$ cat config.mk
export PLATFORM = ihp-sg13g2
export DESIGN_NAME = io_bus_arbiter_flat
export DESIGN_NICKNAME = d
export VERILOG_FILES = /design/src/rtl/io_bus_arbiter_if.sv /design/src/rtl/io_bus_arbiter.sv /design/src/flat_wrapper.sv
export SDC_FILE = /design/constraint.sdc
export NUM_CORES = 1
export LEC_CHECK = 0
export BUFFER_PORTS_ARGS = -buffer_cell sg13g2_buf_2
export CORE_ASPECT_RATIO = 1.2
export CORE_UTILIZATION = 49
export CTS_CLUSTER_DIAMETER = 150
export CTS_CLUSTER_SIZE = 6
export DETAILED_ROUTE_END_ITERATION = 8
export PLACE_DENSITY = 0.82
export SLEW_MARGIN = 10
export SYNTH_ARGS = -nofsm -noshare
export SYNTH_HDL_FRONTEND = slang
export SYNTH_SLANG_ARGS = --single-unit
$ cat constraint.sdc
create_clock -name clk -period 1.4 [get_ports clk]
set_input_delay 0.14 -clock clk [delete_from_list [all_inputs] [get_ports clk]]
set_output_delay 0.14 -clock clk [all_outputs]
set_load 0.05 [all_outputs]
$ cat src/rtl/io_bus_arbiter_if.sv
// Bundle of the two master request/response channels and the shared IO slave
// bus. The arbiter uses the slave modport; whoever plays the masters and the
// IO slave uses the master modport.
interface io_bus_if;
  logic        m0_req;
  logic [31:0] m0_addr;
  logic [31:0] m0_wdata;
  logic [3:0]  m0_byteen;
  logic        m0_ready;
  logic        m0_err;

  logic        m1_req;
  logic [31:0] m1_addr;
  logic [31:0] m1_wdata;
  logic [3:0]  m1_byteen;
  logic        m1_ready;
  logic        m1_err;

  logic [31:0] rdata;
  logic [31:0] addr_out;
  logic [31:0] wdata_out;
  logic [3:0]  byteen_out;
  logic [31:0] rdata_in;

  modport slave (
    input  m0_req, m0_addr, m0_wdata, m0_byteen,
    input  m1_req, m1_addr, m1_wdata, m1_byteen,
    input  rdata_in,
    output m0_ready, m0_err, m1_ready, m1_err,
    output rdata, addr_out, wdata_out, byteen_out
  );

  modport master (
    output m0_req, m0_addr, m0_wdata, m0_byteen,
    output m1_req, m1_addr, m1_wdata, m1_byteen,
    output rdata_in,
    input  m0_ready, m0_err, m1_ready, m1_err,
    input  rdata, addr_out, wdata_out, byteen_out
  );
endinterface

$ cat src/rtl/io_bus_arbiter.sv
// io_bus_arbiter: shares the IO register bus (switches, keys, LED window)
// between the CPU data port (master 0) and the UART loader (master 1).
// Every access walks IDLE -> GRANTx -> RESPx, one cycle per step, so a
// request sampled in IDLE gets its ready pulse two edges later.
//
// state  | meaning
// IDLE   | waiting; latches the winning master's addr/wdata/byteen
// GRANT0 | master 0 access driven on the slave bus (quiet if out of window)
// GRANT1 | master 1 access driven on the slave bus (quiet if out of window)
// RESP0  | m0_ready pulse, m0_err valid
// RESP1  | m1_ready pulse, m1_err valid
module io_bus_arbiter #(
  parameter logic [31:0] BASE_ADDR  = 32'h0000_7f50,
  parameter logic [31:0] LIMIT_ADDR = 32'h0000_7f63
) (
  input logic     clk,
  input logic     reset,
  io_bus_if.slave bus
);

  typedef enum logic [2:0] {
    IDLE   = 3'd0,
    GRANT0 = 3'd1,
    GRANT1 = 3'd2,
    RESP0  = 3'd3,
    RESP1  = 3'd4
  } state_t;

  state_t      state;
  state_t      state_nxt;
  logic        rr_ptr;
  logic        rr_ptr_nxt;
  logic        load;
  logic        load_sel;
  logic [31:0] lat_addr;
  logic [31:0] lat_wdata;
  logic [3:0]  lat_byteen;
  logic        lat_err;
  logic [31:0] rdata_q;
  logic        in_window;
  logic        in_grant;

  // The window check works on the latched address, so a master moving its
  // address after the grant cannot change the access in flight.
  assign in_window = (lat_addr >= BASE_ADDR) && (lat_addr <= LIMIT_ADDR);
  assign in_grant  = (state == GRANT0) || (state == GRANT1);
  assign bus.rdata = rdata_q;

  // State register and round-robin pointer; reset beats every transition.
  always_ff @(posedge clk) begin
    if (reset) begin
      state  <= IDLE;
      rr_ptr <= 1'b0;
    end else begin
      state  <= state_nxt;
      rr_ptr <= rr_ptr_nxt;
    end
  end

  // Arbitration, next state, ready/err pulses and the gated slave bus.
  always_comb begin
    state_nxt      = state;
    rr_ptr_nxt     = rr_ptr;
    load           = 1'b0;
    load_sel       = 1'b0;
    bus.m0_ready   = 1'b0;
    bus.m0_err     = 1'b0;
    bus.m1_ready   = 1'b0;
    bus.m1_err     = 1'b0;
    bus.addr_out   = '0;
    bus.wdata_out  = '0;
    bus.byteen_out = '0;

    unique case (state)
      IDLE: begin
        // rr_ptr names the master that wins a tie.
        if (bus.m0_req && bus.m1_req) begin
          load      = 1'b1;
          load_sel  = rr_ptr;
          state_nxt = rr_ptr ? GRANT1 : GRANT0;
        end else if (bus.m0_req) begin
          load      = 1'b1;
          load_sel  = 1'b0;
          state_nxt = GRANT0;
        end else if (bus.m1_req) begin
          load      = 1'b1;
          load_sel  = 1'b1;
          state_nxt = GRANT1;
        end
      end
      GRANT0: begin
        state_nxt  = RESP0;
        rr_ptr_nxt = 1'b1;
      end
      GRANT1: begin
        state_nxt  = RESP1;
        rr_ptr_nxt = 1'b0;
      end
      RESP0: begin
        bus.m0_ready = 1'b1;
        bus.m0_err   = lat_err;
        state_nxt    = IDLE;
      end
      RESP1: begin
        bus.m1_ready = 1'b1;
        bus.m1_err   = lat_err;
        state_nxt    = IDLE;
      end
      default: begin
        state_nxt = IDLE;
      end
    endcase

    // Out-of-window accesses never reach the slave: the bus stays quiet.
    if (in_grant && in_window) begin
      bus.addr_out   = lat_addr;
      bus.wdata_out  = lat_wdata;
      bus.byteen_out = lat_byteen;
    end
  end

  // Latch the winner's request in IDLE and capture the result at the end of GRANT.
  always_ff @(posedge clk) begin
    if (reset) begin
      lat_addr   <= '0;
      lat_wdata  <= '0;
      lat_byteen <= '0;
      lat_err    <= 1'b0;
      rdata_q    <= '0;
    end else begin
      if (load) begin
        lat_addr   <= load_sel ? bus.m1_addr   : bus.m0_addr;
        lat_wdata  <= load_sel ? bus.m1_wdata  : bus.m0_wdata;
        lat_byteen <= load_sel ? bus.m1_byteen : bus.m0_byteen;
      end
      if (in_grant) begin
        rdata_q <= in_window ? bus.rdata_in : '0;
        lat_err <= !in_window;
      end
    end
  end

endmodule

$ cat src/flat_wrapper.sv
// flat-port wrapper written by rule: the top's interface ports become plain ports
module io_bus_arbiter_flat 
#(
  parameter logic [31:0] BASE_ADDR  = 32'h0000_7f50,
  parameter logic [31:0] LIMIT_ADDR = 32'h0000_7f63
)
  (clk, reset, bus_m0_req, bus_m0_addr, bus_m0_wdata, bus_m0_byteen, bus_m1_req, bus_m1_addr, bus_m1_wdata, bus_m1_byteen, bus_rdata_in, bus_m0_ready, bus_m0_err, bus_m1_ready, bus_m1_err, bus_rdata, bus_addr_out, bus_wdata_out, bus_byteen_out);
  io_bus_if bus_i ();
  input logic clk;
  input logic reset;
  input wire logic [$bits(bus_i.m0_req)-1:0] bus_m0_req;
  input wire logic [$bits(bus_i.m0_addr)-1:0] bus_m0_addr;
  input wire logic [$bits(bus_i.m0_wdata)-1:0] bus_m0_wdata;
  input wire logic [$bits(bus_i.m0_byteen)-1:0] bus_m0_byteen;
  input wire logic [$bits(bus_i.m1_req)-1:0] bus_m1_req;
  input wire logic [$bits(bus_i.m1_addr)-1:0] bus_m1_addr;
  input wire logic [$bits(bus_i.m1_wdata)-1:0] bus_m1_wdata;
  input wire logic [$bits(bus_i.m1_byteen)-1:0] bus_m1_byteen;
  input wire logic [$bits(bus_i.rdata_in)-1:0] bus_rdata_in;
  output wire logic [$bits(bus_i.m0_ready)-1:0] bus_m0_ready;
  output wire logic [$bits(bus_i.m0_err)-1:0] bus_m0_err;
  output wire logic [$bits(bus_i.m1_ready)-1:0] bus_m1_ready;
  output wire logic [$bits(bus_i.m1_err)-1:0] bus_m1_err;
  output wire logic [$bits(bus_i.rdata)-1:0] bus_rdata;
  output wire logic [$bits(bus_i.addr_out)-1:0] bus_addr_out;
  output wire logic [$bits(bus_i.wdata_out)-1:0] bus_wdata_out;
  output wire logic [$bits(bus_i.byteen_out)-1:0] bus_byteen_out;
  assign bus_i.m0_req = bus_m0_req;
  assign bus_i.m0_addr = bus_m0_addr;
  assign bus_i.m0_wdata = bus_m0_wdata;
  assign bus_i.m0_byteen = bus_m0_byteen;
  assign bus_i.m1_req = bus_m1_req;
  assign bus_i.m1_addr = bus_m1_addr;
  assign bus_i.m1_wdata = bus_m1_wdata;
  assign bus_i.m1_byteen = bus_m1_byteen;
  assign bus_i.rdata_in = bus_rdata_in;
  assign bus_m0_ready = bus_i.m0_ready;
  assign bus_m0_err = bus_i.m0_err;
  assign bus_m1_ready = bus_i.m1_ready;
  assign bus_m1_err = bus_i.m1_err;
  assign bus_rdata = bus_i.rdata;
  assign bus_addr_out = bus_i.addr_out;
  assign bus_wdata_out = bus_i.wdata_out;
  assign bus_byteen_out = bus_i.byteen_out;
  io_bus_arbiter #(.BASE_ADDR(BASE_ADDR), .LIMIT_ADDR(LIMIT_ADDR)) u_core (.clk(clk), .reset(reset), .bus(bus_i));
endmodule
# --- After elaboration in Yosys (flattened, before gate mapping) ---
# Index checks and enable logic that the tools add are counted.
totals:
  input_bits: 172
  output_inout_bits: 104
  register_bits: 105
  word_cells: 45
classes:
  mux: 24
  n_eq_ne: 5
  n_reduce_logical: 7
  n_lt_le_gt_ge: 2
ops:
  columns: ["cell", "n"]
  rows:
  - ["32-bit two-way mux", 5]
  - ["32-bit by 15-bit greater-or-equal comparator with 1-bit output, second input constant", 1]
  - ["32-bit by 15-bit less-or-equal comparator with 1-bit output, second input constant", 1]
  - ["1-bit two-way mux", 11]
  - ["3-bit two-way mux", 3]
  - ["3-bit one-hot mux with 3 select lines", 1]
  - ["4-bit two-way mux", 2]
  - ["3-bit by 2-bit equality test with 1-bit output, second input constant", 2]
  - ["4-bit by 3-bit inequality test with 1-bit output, second input constant", 1]
  - ["3-bit by 1-bit equality test with 1-bit output, second input constant", 1]
  - ["3-bit equality test, second input constant", 1]
  - ["1-bit logical AND", 3]
  - ["3-bit zero test", 1]
  - ["2-bit two-way mux", 1]
  - ["1-bit one-hot mux with 2 select lines", 1]
  - ["2-bit nonzero test", 1]
  - ["1-bit zero test", 1]
  - ["1-bit logical OR", 1]

# --- Logic depth before layout (Yosys ltp) ---
logic_depth:
  depth_word: 5
  depth_mapped: 9
  mapped_depth_nobuf: 5

# --- Least setup slack after synthesis ---
# No wires, ideal clock.
synth_path:
  kind: "register to output"
  start: "reg u_core.state[0]"
  end: "out bus_byteen_out[0]"
  arrival_ns: 1.226
  n_path_buf: 3
  t_required_ns: 1.260
  setup_slack_ns: 0.034
  path_stages_with_launch: 8
  path_cell_list: "dfrbpq_1 > buf_8 > nand2b_2 > a221oi_1 > and4_1 > buf_8 > buf_2 > and2_1"
synth_between:
  elab_chain_cells: 4
  word_cells_on_any_way: 5
  classes_between: "eq/ne: 2; mux: 1; reduce/logical: 2"
synth_lines:
  columns: ["item", "line_no", "text"]
  rows:
  - ["from (decl)", "io_bus_arbiter.sv:29", "state_t state;"]
  - ["from (signal assigned)", "io_bus_arbiter.sv:55", "state <= state_nxt;"]
  - ["3-bit by 1-bit equality test with 1-bit output / 3-bit by 2-bit equality test with 1-bit output (equally long branches)", "io_bus_arbiter.sv:46", "assign in_grant = (state == GRANT0) || (state == GRANT1);"]
  - ["1-bit logical OR (*)", "io_bus_arbiter.sv:46", null]
  - ["1-bit logical AND (*)", "io_bus_arbiter.sv:115", "if (in_grant && in_window) begin"]
  - ["4-bit two-way mux (*)", "io_bus_arbiter.sv:115", null]
  - ["to (decl)", "flat_wrapper.sv:27", "output wire logic [$bits(bus_i.byteen_out)-1:0] bus_byteen_out;"]
# Every way passes the cells marked *; elsewhere a longest branch is shown, timed or not.

# --- Final worst setup path ---
layout_path:
  start: "reg u_core.lat_addr[10]"
  end: "out bus_wdata_out[16]"
layout_between:
  elab_chain_cells: 4
  word_cells_on_any_way: 5
  classes_between: "order compare: 2; mux: 1; reduce/logical: 2"
layout_lines:
  columns: ["item", "line_no", "text"]
  rows:
  - ["from (decl)", "io_bus_arbiter.sv:35", "logic [31:0] lat_addr;"]
  - ["from (signal assigned)", "io_bus_arbiter.sv:132", "lat_addr <= load_sel ? bus.m1_addr : bus.m0_addr;"]
  - ["32-bit by 15-bit greater-or-equal comparator with 1-bit output / 32-bit by 15-bit less-or-equal comparator with 1-bit output (equally long branches)", "io_bus_arbiter.sv:45", "assign in_window = (lat_addr >= BASE_ADDR) && (lat_addr <= LIMIT_ADDR);"]
  - ["1-bit logical AND (*)", "io_bus_arbiter.sv:45", null]
  - ["1-bit logical AND (*)", "io_bus_arbiter.sv:115", null]
  - ["32-bit two-way mux (*)", "io_bus_arbiter.sv:115", null]
  - ["to (decl)", "flat_wrapper.sv:26", "output wire logic [$bits(bus_i.wdata_out)-1:0] bus_wdata_out;"]
# Marked as above.

==> qor.yml <==
status: "finished, violations left"
violations_in_the_final_reports: "fanout limit, setup timing"
stdcell_count: 1112
yosysUniqueCellTypes: 28
synth_warnings: 1
report.final.slew_viol_count: 0
drt-total-wl_mm: 28.6
grt.total_usage_pct: 11.2
maxSlewHeadroom_pct: 84.2
syn_avg_cell_area_um2: 15.2
critical_path.cell_chain: "nand4_1, nor4_2, and4_2, buf_8, buf_1, and2_1, buf_8"
core-area_um2: 20400
synthXorXnorAreaFrac_pct: 0
hold_viol_final: 0
r2r_slack_ns: -0.04
kind_of_launch_point_of_the_worst_setup_path: "flop"
cell_area_after_placement_um2: 13600
power-per-cell-area_nw_per_um2: 521
postSynthCellCount: 675
mostFrequentLayoutCell: "buf_2"
layout-drive-gt1-share_pct: 30.1
cp_num_buf_inv: 3
worstHoldPathType: "in2reg"
grt_start_max_net_pins: 17
power.leakage_nw: 452
clockBufferDepth: 2
post_synth_mux_area_share_pct: 0.177
cts_inserted_buffers: 17
h-tree-depth: 4
synth_top_area_share_pct: 50.1
gp_routability_congestion: 0.602
synth_seq_area_share_pct: 50.1
final_cell_area_um2: 15700
maxClockFrequency_ghz: 0.629
antennaDiodeCount: 0
hold_ws_ns: 0.0311
remaining_drc_errors: 0
maxCapViolCount: 0
worst_pin_slew_ns: 0.396
layout.nets: 1279
grt_setup_unrepaired: "yes"
worstPathRequired_ns: 1.26
detailed_route_vias_per_instance: 5.25
ir_worst_vdd_v: 0.0114
route.detailed.wl_per_inst_um: 25.7
num_tap_cells: 0
setup_viol: 74
end_kind: "primary output"
worst_path_largest_cell_delay_ns: 0.26
die_h_um: 194
drv_fanout: 1
drt_iter0_markers: 401
drt_pre_antenna_iters: 4
grt_antenna_before_repair: 0
synth.largest_area_cell: "dfrbpq_1"
antenna_violating_nets_post_route: 0
die-width_um: 167
grt.overflow.total: 0
critical_path_class: "reg2out"
synth_comb_area_leader: "simple AND/OR/NAND/NOR gates"
ctsRootBufferMaster: "buf_8"
ioPinCount: 276
cts_tree: "built"
crit_path_max_fanout: 8
critical-path-top-delay-family: "simple AND/OR/NAND/NOR gates"
dieArea_um2: 32400
synth_compound_area_share_pct: 17.6
fillCellCount: 832
cells_taking_the_most_area_after_synthesis: "dfrbpq_1 50%, a22oi_1 7.2%, and2_1 6.8%, nand2b_1 6.3%, a21oi_1 6.1%"
placedCellCount: 1077
post-place-ws_ns: -0.00501
timing.final.crit_share_pct: 114
clk_pin_slew_worst_paths_ns: 0.03
rows: 41
first_global_vias: 5702
clk-insertion-delay-late_ns: 0.29
synthSimpleGateAreaFrac_pct: 20.7
fin_skew_ns: 0.00360
period_needed_ns: 1.59
syn_to_final_growth_pct: 52.4
cpMaxStageDelayCell: "and4_2"
synthesis.area_um2: 10300
yosys_reg_bits: 105
detailroute.via_count: 5841
timing.critical_path.mode_cell: "buf_8"
wire_length_of_the_first_global_routing_pass_mm: 40.4
dp_hpwl_mm: 21.2
effective_utilization_at_floorplan_pct: 50.4
layout.cells.most_common_list: "225 x buf_2, 105 x tiehi, 103 x dfrbpq_1"
port_buffers: 257
cts_num_sinks: 105
layout_setup_ws_ns: -0.191
cp.arrival_ns: 1.45
==> metal layers <==
metal,wire length (um),up-vias,track usage (%)
Metal1,-,3016,-
Metal2,16000,2617,30.7
Metal3,11300,206,15.9
Metal4,1290,2,0.246
Metal5,9,-,0
==> repair_timing <==
action	in CTS	in global routing
gates resized for setup	127	27
pin swaps	24	5
hold buffers	0	2
setup buffers	1	9
endpoints found under the hold margin	0	2
setup endpoints to repair	56	138
==> cells in the mapped netlist <==
| cell type | number |
|---|---|
| nor2b_2 | 1 |
| a21oi_1 | 69 |
| o21ai_1 | 3 |
| or2_1 | 2 |
| nor2_1 | 73 |
| a221oi_1 | 1 |
| and2_1 | 77 |
| buf_1 | 59 |
| nor4_1 | 7 |
| and3_1 | 2 |
| buf_16 | 3 |
| a21o_1 | 32 |
| nand2b_2 | 1 |
| nand2b_1 | 71 |
| tielo | 1 |
| nand2_1 | 3 |
| nor3_1 | 4 |
| dfrbpq_1 | 105 |
| nand3_1 | 1 |
| or3_1 | 1 |
| buf_2 | 13 |
| buf_8 | 4 |
| a22oi_1 | 68 |
| inv_1 | 70 |
| tiehi | 1 |
| and4_1 | 1 |
| mux2_1 | 1 |
| nand4_1 | 1 |
==> registers in the layout, indices dropped and copies added (netlist names) <==
name,count
u_core.lat_addr,32
u_core.state,3
u_core.lat_wdata,32
u_core.rr_ptr,1
u_core.lat_err,1
u_core.lat_byteen,4
u_core.bus.rdata,32
==> worst paths after layout <==
check                                   start                           endpoint  depth (start not counted)
max          u_core.lat_addr[10]$_SDFFE_PP0P_                  bus_wdata_out[16]                          7
max reg2reg  u_core.lat_addr[10]$_SDFFE_PP0P_  u_core.bus.rdata[13]$_SDFFE_PP0P_                          8
min                          bus_rdata_in[25]  u_core.bus.rdata[25]$_SDFFE_PP0P_                          2
min reg2reg   u_core.lat_addr[7]$_SDFFE_PP0P_    u_core.lat_addr[7]$_SDFFE_PP0P_                          2
==> stage by stage <==
step	total power, W	util (%)	setup TNS, ns
after floorplan	0.00511	-	0
after global placement	0.00548	66.5	0
after detailed placement	0.00551	66.5	-0.00501
after CTS	0.00813	75.2	-8.20
after global routing	0.00843	76.8	-15.61
final	0.00817	76.8	-8.25
==> cells by family (layout without fill, tap and decap cells) <==
family,Yosys count,after routing
AOI/OAI and AO/OA,173,173
buffers and inverters,149,465
DFF,105,105
muxes,1,1
other,2,123
and+or+nand+nor,245,245
==> power breakdown <==
group / switching [W] / total [W] / internal [W]
clock: 0.000879 / 0.00260 / 0.00172
sequential: 0.0000892 / 0.00445 / 0.00436
combinational: 0.000637 / 0.00111 / 0.000473
==> area by class of cell <==
class | instances | area, um^2 | share of cell area, %
inverters | 70 | 381 | 2.43
clock buffers | 17 | 749 | 4.79
flip-flops and latches | 105 | 5150 | 32.9
tie cells | 123 | 893 | 5.70
repair buffers | 371 | 4410 | 28.2
multi-input cells | 419 | 4040 | 25.8
clock inverters | 7 | 38.1 | 0.243
Power figures use the tool's default switching activity.
